File: config.mk
export PLATFORM = ihp-sg13g2
export DESIGN_NAME = count_wrap_monitor_flat
export DESIGN_NICKNAME = d
export VERILOG_FILES = /design/src/rtl/count_mon_pkg.sv /design/src/rtl/count_wrap_monitor_if.sv /design/src/rtl/sync_stable_filter.sv /design/src/rtl/count_wrap_monitor.sv /design/src/flat_wrapper.sv
export SDC_FILE = /design/constraint.sdc
export NUM_CORES = 1
export LEC_CHECK = 0
export ABC_AREA = 1
export BUFFER_PORTS_ARGS = -buffer_cell sg13g2_buf_2
export CAP_MARGIN = 20
export CORE_ASPECT_RATIO = 0.9
export CORE_UTILIZATION = 56
export DETAILED_ROUTE_END_ITERATION = 12
export GPL_ROUTABILITY_DRIVEN = 0
export PLACE_DENSITY = 0.9
export SYNTH_ARGS = -nofsm -noshare
export SYNTH_HDL_FRONTEND = slang
export SYNTH_SLANG_ARGS = --single-unit
File: constraint.sdc
create_clock -name clk -period 1.2 [get_ports clk]
set_input_delay 0.06 -clock clk [delete_from_list [all_inputs] [get_ports clk]]
set_output_delay 0.06 -clock clk [all_outputs]
set_load 0.005 [all_outputs]
File: src/rtl/count_mon_pkg.sv
// Shared types and constants for the count wrap monitor: the 4-bit count
// type, its maximum value, the FSM state enum and the transition classifier.
package count_mon_pkg;

  localparam int CNT_W = 4;

  typedef logic [CNT_W-1:0] cnt_t;

  localparam cnt_t CNT_MAX = 4'd15;

  typedef enum logic {
    ST_INIT,
    ST_TRACK
  } state_t;

  typedef enum logic [1:0] {
    EV_STEP,
    EV_WRAP,
    EV_RESET,
    EV_SKIP
  } event_t;

  // Classify an accepted transition from prevVal to nextVal. The two values
  // always differ when this is used, so 0 -> 0 never reaches the reset case.
  function automatic event_t classify(input cnt_t prevVal, input cnt_t nextVal);
    event_t ev;
    if (prevVal == CNT_MAX && nextVal == '0) begin
      ev = EV_WRAP;
    end else if (nextVal == cnt_t'(prevVal + 1'b1)) begin
      ev = EV_STEP;
    end else if (nextVal == '0) begin
      ev = EV_RESET;
    end else begin
      ev = EV_SKIP;
    end
    return ev;
  endfunction

endpackage

File: src/rtl/count_wrap_monitor_if.sv
// Output handshake of the monitor: the accepted count with a valid/ready pair.
interface count_wrap_monitor_if;
  import count_mon_pkg::*;

  logic out_valid;
  logic out_ready;
  cnt_t count_out;

  modport master (
    output out_valid,
    output count_out,
    input  out_ready
  );

  modport slave (
    input  out_valid,
    input  count_out,
    output out_ready
  );

endinterface

File: src/rtl/sync_stable_filter.sv
// Two-flop synchronizer followed by a stability filter. A value is accepted
// once the synchronized input has matched it on STABLE_CYCLES consecutive
// enabled edges and it differs from the previously accepted value (the very
// first stable value after reset is always accepted). accept_o is a one-cycle
// strobe; stable_o holds the last accepted value.
module sync_stable_filter
  import count_mon_pkg::*;
#(
  parameter int STABLE_CYCLES = 2
) (
  input  logic clk,
  input  logic reset,
  input  logic enable_i,
  input  cnt_t q_i,
  output cnt_t stable_o,
  output logic accept_o
);

  localparam logic [2:0] RUN_MAX = 3'(STABLE_CYCLES);

  cnt_t       sync1_q, sync2_q;
  cnt_t       cand_q, cand_d;
  logic [2:0] run_q, run_d;
  cnt_t       acc_q, acc_d;
  logic       accValid_q, accValid_d;
  logic       accept_q, accept_d;
  logic [2:0] runNext;

  // Synchronizer flops run every cycle so the sampled value is always fresh.
  always_ff @(posedge clk) begin
    if (reset) begin
      sync1_q <= '0;
      sync2_q <= '0;
    end else begin
      sync1_q <= q_i;
      sync2_q <= sync1_q;
    end
  end

  // Run length of the current candidate, restarting at 1 on any change and
  // saturating at the required length; accept when the run first completes
  // for a value not yet accepted.
  always_comb begin
    cand_d     = cand_q;
    run_d      = run_q;
    acc_d      = acc_q;
    accValid_d = accValid_q;
    accept_d   = 1'b0;
    runNext    = 3'd1;
    if (sync2_q == cand_q) begin
      runNext = (run_q >= RUN_MAX) ? RUN_MAX : run_q + 3'd1;
    end
    if (enable_i) begin
      cand_d = sync2_q;
      run_d  = runNext;
      if (runNext == RUN_MAX && (!accValid_q || sync2_q != acc_q)) begin
        accept_d   = 1'b1;
        acc_d      = sync2_q;
        accValid_d = 1'b1;
      end
    end
  end

  // Filter state registers.
  always_ff @(posedge clk) begin
    if (reset) begin
      cand_q     <= '0;
      run_q      <= '0;
      acc_q      <= '0;
      accValid_q <= 1'b0;
      accept_q   <= 1'b0;
    end else begin
      cand_q     <= cand_d;
      run_q      <= run_d;
      acc_q      <= acc_d;
      accValid_q <= accValid_d;
      accept_q   <= accept_d;
    end
  end

  assign stable_o = acc_q;
  assign accept_o = accept_q;

endmodule

File: src/rtl/count_wrap_monitor.sv
// Monitors an asynchronous 4-bit ripple counter: filters its value, tracks
// accepted transitions, counts wraps (saturating), flags resets, skips and
// dropped outputs, and offers each accepted count over a valid/ready port.
module count_wrap_monitor
  import count_mon_pkg::*;
#(
  parameter int WRAP_W        = 8,
  parameter int STABLE_CYCLES = 2
) (
  input  logic                    clk,
  input  logic                    reset,
  input  cnt_t                    q_in,
  input  logic                    enable,
  input  logic                    clear,
  count_wrap_monitor_if.master    out_bus,
  output logic                    wrap_pulse,
  output logic [WRAP_W-1:0]       wrap_count,
  output logic                    overflow,
  output logic                    reset_seen,
  output logic                    err_skip,
  output logic                    dropped
);

  state_t            state_q, state_d;
  cnt_t              countOut_q, countOut_d;
  logic              outValid_q, outValid_d;
  logic              wrapPulse_q, wrapPulse_d;
  logic              resetSeen_q, resetSeen_d;
  logic [WRAP_W-1:0] wrapCount_q, wrapCount_d;
  logic              overflow_q, overflow_d;
  logic              errSkip_q, errSkip_d;
  logic              dropped_q, dropped_d;

  cnt_t   stableVal;
  logic   acceptRaw;
  logic   accept;
  logic   clearEn;
  event_t ev;

  sync_stable_filter #(
    .STABLE_CYCLES(STABLE_CYCLES)
  ) u_filter (
    .clk     (clk),
    .reset   (reset),
    .enable_i(enable),
    .q_i     (q_in),
    .stable_o(stableVal),
    .accept_o(acceptRaw)
  );

  assign accept  = acceptRaw & enable;
  assign clearEn = clear & enable;
  assign ev      = classify(countOut_q, stableVal);

  // FSM state register.
  always_ff @(posedge clk) begin
    if (reset) begin
      state_q <= ST_INIT;
    end else begin
      state_q <= state_d;
    end
  end

  // The first acceptance sets the baseline and moves to tracking.
  always_comb begin
    state_d = state_q;
    if (state_q == ST_INIT && accept) begin
      state_d = ST_TRACK;
    end
  end

  // Output and flag update: load every acceptance, classify it while
  // tracking, complete the handshake independently of enable, and let clear
  // win over any flag set in the same cycle except a simultaneous wrap.
  always_comb begin
    countOut_d  = countOut_q;
    outValid_d  = outValid_q;
    wrapPulse_d = 1'b0;
    resetSeen_d = 1'b0;
    wrapCount_d = wrapCount_q;
    overflow_d  = overflow_q;
    errSkip_d   = errSkip_q;
    dropped_d   = dropped_q;

    if (accept) begin
      countOut_d = stableVal;
      outValid_d = 1'b1;
      if (outValid_q && !out_bus.out_ready) begin
        dropped_d = 1'b1;
      end
    end else if (outValid_q && out_bus.out_ready) begin
      outValid_d = 1'b0;
    end

    if (accept && state_q == ST_TRACK) begin
      case (ev)
        EV_WRAP: begin
          wrapPulse_d = 1'b1;
          if (wrapCount_q == {WRAP_W{1'b1}}) begin
            overflow_d = 1'b1;
          end else begin
            wrapCount_d = wrapCount_q + WRAP_W'(1);
          end
        end
        EV_RESET: resetSeen_d = 1'b1;
        EV_SKIP:  errSkip_d   = 1'b1;
        default:  ;
      endcase
    end

    if (clearEn) begin
      wrapCount_d = (accept && state_q == ST_TRACK && ev == EV_WRAP)
                    ? WRAP_W'(1) : '0;
      overflow_d  = 1'b0;
      errSkip_d   = 1'b0;
      dropped_d   = 1'b0;
    end
  end

  // Output registers.
  always_ff @(posedge clk) begin
    if (reset) begin
      countOut_q  <= '0;
      outValid_q  <= 1'b0;
      wrapPulse_q <= 1'b0;
      resetSeen_q <= 1'b0;
      wrapCount_q <= '0;
      overflow_q  <= 1'b0;
      errSkip_q   <= 1'b0;
      dropped_q   <= 1'b0;
    end else begin
      countOut_q  <= countOut_d;
      outValid_q  <= outValid_d;
      wrapPulse_q <= wrapPulse_d;
      resetSeen_q <= resetSeen_d;
      wrapCount_q <= wrapCount_d;
      overflow_q  <= overflow_d;
      errSkip_q   <= errSkip_d;
      dropped_q   <= dropped_d;
    end
  end

  assign out_bus.out_valid = outValid_q;
  assign out_bus.count_out = countOut_q;
  assign wrap_pulse        = wrapPulse_q;
  assign reset_seen        = resetSeen_q;
  assign wrap_count        = wrapCount_q;
  assign overflow          = overflow_q;
  assign err_skip          = errSkip_q;
  assign dropped           = dropped_q;

endmodule

File: src/flat_wrapper.sv
// flat-port wrapper written by rule: the top's interface ports become plain ports
module count_wrap_monitor_flat import count_mon_pkg::*;
#(
  parameter int WRAP_W        = 8,
  parameter int STABLE_CYCLES = 2
)
  (clk, reset, q_in, enable, clear, wrap_pulse, wrap_count, overflow, reset_seen, err_skip, dropped, out_bus_out_valid, out_bus_count_out, out_bus_out_ready);
  count_wrap_monitor_if out_bus_i ();
  input  logic clk;
  input  logic reset;
  input  cnt_t q_in;
  input  logic enable;
  input  logic clear;
  output logic wrap_pulse;
  output logic [WRAP_W-1:0] wrap_count;
  output logic overflow;
  output logic reset_seen;
  output logic err_skip;
  output logic dropped;
  output wire logic [$bits(out_bus_i.out_valid)-1:0] out_bus_out_valid;
  output wire logic [$bits(out_bus_i.count_out)-1:0] out_bus_count_out;
  input wire logic [$bits(out_bus_i.out_ready)-1:0] out_bus_out_ready;
  assign out_bus_out_valid = out_bus_i.out_valid;
  assign out_bus_count_out = out_bus_i.count_out;
  assign out_bus_i.out_ready = out_bus_out_ready;
  count_wrap_monitor #(.WRAP_W(WRAP_W), .STABLE_CYCLES(STABLE_CYCLES)) u_core (.clk(clk), .reset(reset), .q_in(q_in), .enable(enable), .clear(clear), .out_bus(out_bus_i), .wrap_pulse(wrap_pulse), .wrap_count(wrap_count), .overflow(overflow), .reset_seen(reset_seen), .err_skip(err_skip), .dropped(dropped));
endmodule
==> results of run 1 <==
-- sequential cells by signal (all words and copies together) (netlist names) --
name and flops:
u_core.dropped 1, u_core.err_skip 1, u_core.out_bus.count_out 4, u_core.out_bus.out_valid 1
u_core.overflow 1, u_core.reset_seen 1, u_core.state_q 1, u_core.u_filter.accValid_q 1
u_core.u_filter.accept_o 1, u_core.u_filter.cand_q 4, u_core.u_filter.run_q 2, u_core.u_filter.stable_o 4
u_core.u_filter.sync1_q 4, u_core.u_filter.sync2_q 4, u_core.wrap_count 8, u_core.wrap_pulse 1
-- worst paths after layout --
path	from	to	slack (ns)	cells after the start
setup / recovery	u_core.wrap_count[2]$_SDFFE_PP0P_	u_core.overflow$_SDFFE_PP0P_	0.06	8
hold / removal	enable	u_core.u_filter.run_q[0]$_SDFFE_PP0P_	0.06	3
setup reg to reg	u_core.wrap_count[2]$_SDFFE_PP0P_	u_core.overflow$_SDFFE_PP0P_	0.06	8
hold reg to reg	u_core.u_filter.sync1_q[3]$_SDFF_PP0_	u_core.u_filter.sync2_q[3]$_SDFF_PP0_	0.26	1
-- repair_timing --
item,in CTS,in global routing
endpoints found under the hold margin,5,0
setup buffers,0,13
resized for setup,0,9
hold buffers,5,0
endpoints found under the setup margin,0,11
-- area by class of cell --
cell class | count | area [µm²] | area share [%]
Timing Repair Buffer | 62 | 561 | 13.1
Inverter | 30 | 163 | 3.83
Clock buffer | 9 | 131 | 3.06
Clock inverter | 1 | 5.44 | 0.128
Sequential cell | 39 | 1920 | 44.9
Multi-Input combinational cell | 130 | 1210 | 28.3
Tie cell | 39 | 283 | 6.63
-- synthesized netlist by cell type (all sizes together) --
| cell | n | area [µm²] |
|---|---|---|
| nand2 | 25 | 192 |
| a21o | 1 | 12.7 |
| nor2 | 22 | 160 |
| xnor2 | 6 | 87.1 |
| nand4 | 3 | 32.7 |
| xor2 | 3 | 43.5 |
| o21ai | 14 | 127 |
| nand3 | 7 | 63.5 |
| a21oi | 23 | 214 |
| nor2b | 8 | 72.6 |
| nor3 | 9 | 96.2 |
| and2 | 2 | 18.1 |
| a22oi | 2 | 21.7 |
| or2 | 1 | 9.07 |
| tiehi | 1 | 7.26 |
| inv | 30 | 163 |
| buf | 4 | 29.0 |
| nand2b | 4 | 36.3 |
| dfrbpq | 39 | 1910 |
-- placed cells by master, fill, tap and decap left out --
cell type       n
o21ai_1        14
nand3_1         7
nor3_1          6
a21oi_1        22
nand2b_2        1
dfrbpq_1       35
and2_1          2
buf_4          11
nand2b_1        3
inv_1          31
buf_1          27
nand2_2         4
xor2_1          3
nor2_1         21
nand4_1         3
dfrbpq_2        4
xnor2_1         6
buf_2          28
nand2_1        21
dlygate4sd3_1   5
nor2b_1         8
tiehi          39
or2_1           1
nor2_2          1
a21oi_2         1
a21o_1          1
nor3_2          3
a22oi_1         2
-- kinds of logic after synthesis --
group,Yosys count,synth area share (%)
buf+inv,34,5.83
xor+xnor,9,3.96
flops,39,58.0
other cells,1,0.220
simple gates,81,20.6
compound gates,40,11.4
-- report_power, final --
group / switching (µW) / internal [µW]
logic: 82.1 / 61.9
registers: 11.7 / 1800
clock network: 279 / 277
-- critical path, delay by kind of cell, from the launching register on --
family	cells	cell delay (ns)
simple gates	4	0.52
buf+inv	3	0.24
flops	1	0.21
compound gates	1	0.06
-- through the flow --
step / hold slack, ns / worst slack (ns) / utilization (%) / power, µW / instances
after CTS: 0.0578 / 0.0195 / 75.7 / 2510 / 297
after detailed placement: 0.217 / 0.0345 / 71.7 / 1950 / 282
after global routing: 0.0517 / -0.0282 / 78.2 / 2590 / 310
final: 0.0628 / 0.0581 / 78.2 / 2510 / 310
after floorplan: 0.150 / 0.132 / - / 1910 / 242
after global placement: 0.213 / 0.103 / 71.7 / 1940 / 282
-- metal layers --
layer   vias to the layer above  wire (µm)  track usage (%)
Metal1                      861          -                -
Metal5                        -          0                0
Metal3                       28       2320             9.84
Metal4                        0        106                0
Metal2                      649       3300             18.3
==> summary.txt, run 1 <==
Synth Warn #: 1
Setup TNS: 0 ns
initial core utilization: 60.4%
FMAX: 876 MHz
first-pass GRT wire length: 9.05 mm
Worst-Margin Slew: 0.145 ns
Max-Cap Viols: 0
Detail Route Antenna Nets: 0
total gr overflow: 0
vias per cell: 4.96
Crit path required time: 1.30 ns
Syn-to-layout area delta: 29.4%
Ports: 27
standard-cell row count: 18
CTS tree: built
DPL Wire Length: 4.19 mm
Leak Pwr: 0.102 µW
pins over their fanout limit: 0
PwrDens: 588 nW/µm²
share of cells above drive strength 1: 17.1%
Die X: 116 µm
Max-Slew Margin vs Limit: 94.2%
initial antenna violation count: 0
GRT Total Usage: 6.69%
drt pass-1 iters: 4
Fin Clk Skew: 0.00626 ns
cells along the critical path: nand3_1, nor3_2, nand4_1, buf_4, buf_1, inv_1, a21oi_1, nor2_1
IO buf count: 26
die footprint: 12,500 µm²
CP max stage delay: 0.21 ns
placed cell area: 3910 µm²
Synth Register Bits: 39
Slew Limit Fails: 0
final hold vios: 0
Synth cell types: 22
largest net degree at the start of global routing: 9
Clk pin slew, worst setup/hold paths: 0.04 ns
Final period util: 95.2%
HP Class: primary input to register
via count: 1,538
Clock Tree Buf Depth: 2
height of the chip: 108 µm
Syn Inst Count: 204
Clock Latency Late Sink: 0.22 ns
CP arrival: 1.24 ns
initial DRC count: 73
mapped cell area: 3300 µm²
nets: 320
Tmin final: 1.14 ns
Final Setup Violations: 0
vias in the first global route: 1,479
tap cell count: 0
total detailed-routing wirelength: 5.73 mm
DR DRC count: 0
Crit. End Element: register
design area: 4270 µm²
total CTS buffers: 9
CP max FO: 4
Post-Syn Area per Cell: 16.2 µm²
core footprint: 5450 µm²
CTS root buffer: buf_4
sequential area share after synthesis: 58.0%
Setup Crit Path Kind: register to register
H-tree depth: 3
crit start category: register
antenna diode count: 0
clock sink count: 39
WL/cell: 18.5 µm
status: finished, final reports clean
Fillers: 216
maximum vdd ir drop: 0.00294 V
CP max-delay cell: dfrbpq_2
Power figures use the tool's default switching activity.
==> inputs of run 2 (changes only) <==
--- a/config.mk
+++ b/config.mk
@@ -8,11 +8,14 @@
 export ABC_AREA = 1
 export BUFFER_PORTS_ARGS = -buffer_cell sg13g2_buf_2
 export CAP_MARGIN = 20
+export CELL_PAD_IN_SITES_DETAIL_PLACEMENT = 1
+export CELL_PAD_IN_SITES_GLOBAL_PLACEMENT = 1
 export CORE_ASPECT_RATIO = 0.9
-export CORE_UTILIZATION = 56
+export CORE_UTILIZATION = 45
 export DETAILED_ROUTE_END_ITERATION = 12
 export GPL_ROUTABILITY_DRIVEN = 0
 export PLACE_DENSITY = 0.9
+export SLEW_MARGIN = 20
 export SYNTH_ARGS = -nofsm -noshare
 export SYNTH_HDL_FRONTEND = slang
 export SYNTH_SLANG_ARGS = --single-unit
==> run 2 against run 1 <==
  * Sequential cell count unchanged
  * Sequential power barely moved
  * Utilization is 19 points lower
  * Critical endpoint is now u_core.wrap_count[5]$_SDFFE_PP0P_
  * Sequential share of layout area increased by 0.17 points
==> summary.txt, run 2 (same netlist as run 1, synthesis figures left out) <==
DR DRC count: 0 (unchanged)
CTS root buffer: buf_4
via count: 1,545 (+0.46%)
Clock Latency Late Sink: 0.23 ns (about the same)
Metal2 wire length: 4.00 mm (+21%)
final worst slack: 0.0757 ns (+0.0176 ns)
initial antenna violation count: 0 (unchanged)
total gr overflow: 0 (unchanged)
tap cell count: 0 (unchanged)
R2R depth: 8 (unchanged)
vias in the first global route: 1,657 (+12%)
Finished Core Util: 59.7% (-19 points)
WHS Path Cells: 2 (-1)
height of the chip: 116 µm (+7.8%)
Largest register FFs: 8 (unchanged)
CP max FO: 5 (+1)
die footprint: 14,600 µm² (+16%)
Syn-to-layout area delta: 28.9%
core footprint: 7130 µm² (+31%)
Clock Tree Buf Depth: 2 (unchanged)
Ports: 27 (unchanged)
Clk pin slew, worst setup/hold paths: 0.04 ns (about the same)
Leak Pwr: 0.163 µW (+61%)
Worst-Margin Slew: 0.183 ns (+0.0387 ns)
RR Startpoint: u_core.wrap_count[2]$_SDFFE_PP0P_
share of cells above drive strength 1: 16.8% (-0.27 points)
placed cells: 287 (+1.8%)
IO buf count: 26 (unchanged)
total CTS buffers: 9 (unchanged)
PwrDens: 591 nW/µm² (+0.65%)
antenna diode count: 0 (unchanged)
Final Non-Filler Cells: 309 (-0.32%)
nets: 319 (-0.31%)
WL Metal4: 124 µm (+17%)
pins over their fanout limit: 0 (unchanged)
most frequent cells in the layout: tiehi, dfrbpq_1, inv_1
vias per cell: 5.00 (+0.78%)
first-pass GRT wire length: 10.5 mm (+16%)
initial DRC count: 60 (-18%)
GRT Total Usage: 6.58% (-0.11 points)
Detail Route Antenna Nets: 0 (unchanged)
Setup Crit Path Kind: register to register
Worst Hold Path EP: u_core.u_filter.cand_q[2]$_SDFFE_PP0P_
H-tree depth: 3 (unchanged)
initial core utilization: 46.3% (-14 points)
Slew Limit Fails: 0 (unchanged)
HP Class: primary input to register
WL/cell: 21.6 µm (+17%)
maximum vdd ir drop: 0.00440 V (+50%)
wire length on Metal3: 2.56 mm (+10%)
most common cell after layout, fill and taps aside: tiehi
CP arrival: 1.24 ns (about the same)
drt pass-1 iters: 4 (unchanged)
CTS tree: built
RSZ-0062 raised after global routing: true
Tmin final: 1.12 ns (-0.0176 ns)
worst flop-to-flop path endpoint: u_core.wrap_count[5]$_SDFFE_PP0P_
FMAX: 889 MHz (+1.6%)
status: finished, final reports clean
standard-cell row count: 21 (+3)
largest net degree at the start of global routing: 9 (unchanged)
total detailed-routing wirelength: 6.68 mm (+17%)
Place WS: -0.00201 ns (-0.0365 ns)
final hold vios: 0 (unchanged)
Fin Clk Skew: 0.00340 ns (-0.00286 ns)
Final Setup Violations: 0 (unchanged)
Final period util: 93.7% (-1.5 points)
highest routed layer: Metal4
Max-Cap Viols: 0 (unchanged)
DPL Wire Length: 5.20 mm (+24%)
Die X: 125 µm (+8.1%)
Crit. End Element: register
clock sink count: 39 (unchanged)
crit start category: register
hold_sp: enable
Max-Slew Margin vs Limit: 92.7% (-1.5 points)
R2R Setup Slk: 0.08 ns (+0.02 ns)
Crit path required time: 1.31 ns (about the same)
-- run 2: cell count changes in the layout (fill, tap and decap cells not counted), sizes merged --
cell and delta:
buf -1
-- run 2: critical path, cell delays in order (launching register included) --
cell,delay (ns)
dfrbpq_2,0.19
nand3_1,0.12
nor3_2,0.16
nand4_1,0.12
buf_2,0.12
nand2_2,0.07
nand2_2,0.09
nand2_1,0.06
a21oi_2,0.05
-- run 2: how the worst max path moves through the flow --
stage                                                  start                                end  slack (ns)  cells past startpoint
CTS                        u_core.wrap_count[1]$_SDFFE_PP0P_  u_core.wrap_count[5]$_SDFFE_PP0P_        0.05                      8
floorplan                  u_core.wrap_count[0]$_SDFFE_PP0P_  u_core.wrap_count[5]$_SDFFE_PP0P_        0.13                      7
global route        u_core.u_filter.stable_o[1]$_SDFFE_PP0P_  u_core.wrap_count[5]$_SDFFE_PP0P_       -0.04                      7
detailed placement  u_core.out_bus.count_out[2]$_SDFFE_PP0P_  u_core.wrap_count[5]$_SDFFE_PP0P_      -0.002                      7
global placement    u_core.out_bus.count_out[2]$_SDFFE_PP0P_  u_core.wrap_count[5]$_SDFFE_PP0P_        0.08                      7
finish                     u_core.wrap_count[2]$_SDFFE_PP0P_  u_core.wrap_count[5]$_SDFFE_PP0P_        0.08                      8
-- run 2: cell type report --
cell class / instances / area [µm²]
repair buffers: 61 / 539
multi-input cells: 130 / 1210
flip-flops and latches: 39 / 1920
tie cells: 39 / 283
clock inverters: 1 / 5.44
inverters: 30 / 163
fillers: 509 / 2870
clock buffers: 9 / 131
-- run 2: layer usage --
layer | vias to the layer above | track usage (%)
Metal1 | 854 | -
Metal2 | 669 | 18.2
Metal3 | 22 | 9.26
Metal4 | 0 | 0
Metal5 | - | 0
-- run 2: repair_timing --
| action | in CTS | in global routing |
|---|---|---|
| endpoints found under the hold margin | 6 | 0 |
| hold buffers | 5 | 0 |
| setup buffers | 0 | 7 |
| endpoints found under the setup margin | 1 | 12 |
| gates resized for setup | 1 | 9 |
| pin swaps | 0 | 6 |
-- run 2: where the power goes --
| group | switching [µW] | internal, µW | total [µW] |
|---|---|---|---|
| Clock | 287 | 277 | 564 |
| Sequential | 13.0 | 1800 | 1810 |
| Combinational | 84.1 | 57.4 | 142 |
| Total | 384 | 2130 | 2510 |
-- run 2: metrics by stage --
stage / setup TNS, ns / power [µW] / hold slack (ns) / cell area (µm²)
floorplan: 0 / 1910 / 0.150 / 3570
global placement: 0 / 1950 / 0.214 / 3950
detailed placement: -0.00201 / 1950 / 0.217 / 3950
CTS: 0 / 2520 / 0.0322 / 4170
global route: -0.180 / 2600 / 0.0289 / 4250
finish: 0 / 2510 / 0.0440 / 4250
==> inputs of run 3 (changes only) <==
--- a/config.mk
+++ b/config.mk
@@ -6,7 +6,7 @@
 export NUM_CORES = 1
 export LEC_CHECK = 0
 export ABC_AREA = 1
-export BUFFER_PORTS_ARGS = -buffer_cell sg13g2_buf_2
+export BUFFER_PORTS_ARGS = -buffer_cell sg13g2_buf_4
 export CAP_MARGIN = 20
 export CELL_PAD_IN_SITES_DETAIL_PLACEMENT = 1
 export CELL_PAD_IN_SITES_GLOBAL_PLACEMENT = 1
==> run 3 against run 2 <==
  * The flow now finishes with violations (setup timing)
  * Combinational power rose by 13%
  * Clock-buffer cell count stayed put
  * Worst hold slack improved by 0.013 ns
  * Critical path depth unchanged
  * Final cell count rose by 1.6%
  * Via count rose by 5.6%
  * Power grew 0.90%
  * First-iteration DRC count down 3.3%
  * Critical path type unchanged
  * Critical endpoint unchanged
  * Largest cell class unchanged
  * Largest power group unchanged
==> summary.txt, run 3 (same netlist as run 1, synthesis figures left out) <==
Worst-Margin Slew: 0.201 ns (+0.0177 ns)
Leak Pwr: 0.154 µW (-5.5%)
Crit. End Element: register
Slew Limit Fails: 0 (unchanged)
busiest grt layer: Metal2
Metal3 Use GR: 9.79% (+0.54 points)
R2R Setup Slk: -0.004 ns (-0.08 ns)
antenna diode count: 0 (unchanged)
FMAX: 831 MHz (-6.6%)
Tmin final: 1.20 ns (+0.0796 ns)
Hold WS: 0.0569 ns (+0.0129 ns)
CTS root buffer: buf_4
core footprint: 7130 µm² (unchanged)
Largest register FFs: 8 (unchanged)
nets: 324 (+1.6%)
Fillers: 502 (-1.4%)
FF/Latch Area: 1920 µm² (unchanged)
H-tree depth: 3 (unchanged)
vias in the first global route: 1,723 (+4.0%)
CP arrival: 1.30 ns (+0.06 ns)
via count: 1,632 (+5.6%)
RSZ-0062 raised after global routing: true
share of cells above drive strength 1: 18.5% (+1.6 points)
pins over their fanout limit: 0 (unchanged)
GRT Total Usage: 6.71% (+0.13 points)
WL/cell: 23.0 µm (+6.3%)
total CTS buffers: 9 (unchanged)
HP Class: primary input to register
drt pass-1 iters: 4 (unchanged)
first-pass GRT wire length: 10.8 mm (+3.2%)
clock sink count: 39 (unchanged)
Clock Latency Late Sink: 0.22 ns (about the same)
initial DRC count: 58 (-3.3%)
Die X: 125 µm (unchanged)
DPL Wire Length: 5.33 mm (+2.5%)
vias per cell: 5.20 (+3.9%)
total detailed-routing wirelength: 7.22 mm (+8.0%)
Ports: 27 (unchanged)
failing checks: setup timing
final worst slack: -0.00384 ns (-0.0796 ns)
Max-Slew Margin vs Limit: 92.0% (-0.71 points)
Max-Cap Viols: 0 (unchanged)
crit start category: register
die footprint: 14,600 µm² (unchanged)
placed cell area: 4100 µm² (+3.7%)
height of the chip: 116 µm (unchanged)
multi-input combinational cell area: 1230 µm² (+1.2%)
Setup Crit Path Kind: register to register
Syn-to-layout area delta: 35.1%
most frequent cells in the layout: tiehi, buf_4, dfrbpq_1
Fin Clk Skew: 0.00685 ns (+0.00344 ns)
most common cell after layout, fill and taps aside: tiehi
Detail Route Antenna Nets: 0 (unchanged)
maximum vdd ir drop: 0.00510 V (+16%)
PwrDens: 570 nW/µm² (-3.7%)
Clock Tree Buf Depth: 2 (unchanged)
status: finished with violations
Crit path required time: 1.30 ns (about the same)
CP max FO: 5 (unchanged)
Finished Core Util: 62.5% (+2.9 points)
Place WS: 0.0215 ns (+0.0235 ns)
Clk pin slew, worst setup/hold paths: 0.04 ns (about the same)
grt Metal4 use: 0% (unchanged)
Final period util: 100% (+6.6 points)
Metal2 usage: 18.1% (-0.097 points)
CTS tree: built
DR DRC count: 0 (unchanged)
initial core utilization: 46.3% (unchanged)
total gr overflow: 0 (unchanged)
standard-cell row count: 21 (unchanged)
largest net degree at the start of global routing: 9 (unchanged)
initial antenna violation count: 0 (unchanged)
tap cell count: 0 (unchanged)
Final Setup Violations: 1 (+1)
IO buf count: 26 (unchanged)
final hold vios: 0 (unchanged)
design area: 4450 µm² (+4.8%)
## run 3: cell types whose count changed in the layout (fill, tap and decap cells not counted), moves of 2 or more
| cell | delta |
|---|---|
| buf_4 | +27 |
| buf_2 | -26 |
| buf_1 | +4 |
| a21oi_1 | -2 |
| a21oi_2 | +2 |
| inv_1 | -2 |
| inv_2 | +2 |
## run 3: cell type report
class / instances / share of cell area [%]
sequential: 39 / 43.1
multi-input combinational: 130 / 27.5
timing repair buffer: 66 / 16.3
tie: 39 / 6.35
clock buffer: 9 / 2.93
clock inverter: 1 / 0.122
inverter: 30 / 3.75
## run 3: layer usage
layer,vias to the layer above,routed length [µm]
Metal1,868,-
Metal2,741,4250
Metal3,23,2860
Metal4,0,109
Metal5,-,0
## run 3: timing repair
item                                    4_1_cts  5_1_grt
hold buffers                                  5        0
endpoints found under the setup margin        1       12
cloned                                        0        0
hold endpoints to repair                      5        0
resized for setup                             1       15
setup buffers                                 0       11
pin swaps                                     0       10
## run 3: worst paths after layout
| path | from | to | depth (start not counted) |
|---|---|---|---|
| min | enable | u_core.u_filter.run_q[0]$_SDFFE_PP0P_ | 3 |
| max reg2reg | u_core.wrap_count[0]$_SDFFE_PP0P_ | u_core.wrap_count[5]$_SDFFE_PP0P_ | 8 |
| max | u_core.wrap_count[0]$_SDFFE_PP0P_ | u_core.wrap_count[5]$_SDFFE_PP0P_ | 8 |
| min reg2reg | u_core.u_filter.sync1_q[2]$_SDFF_PP0_ | u_core.u_filter.sync2_q[2]$_SDFF_PP0_ | 1 |
## run 3: metrics by stage
step                instances  TNS [ns]  power [µW]
global route              314    -0.352        2620
floorplan                 242         0        1910
global placement          288         0        1950
finish                    314  -0.00384        2540
CTS                       303         0        2530
detailed placement        288         0        1960
## run 3: worst max-delay path: stages, from the launching register on
cell	delay [ns]
dfrbpq_2	0.20
nand3_1	0.12
nor3_2	0.16
nand4_1	0.15
buf_2	0.14
nand2_2	0.08
buf_1	0.09
o21ai_1	0.07
a21oi_2	0.07
## run 3: where the power goes
part           switching [µW]  internal, µW
Sequential               12.6          1800
Clock                     290           277
Combinational            91.4          70.0
Total                     394          2140
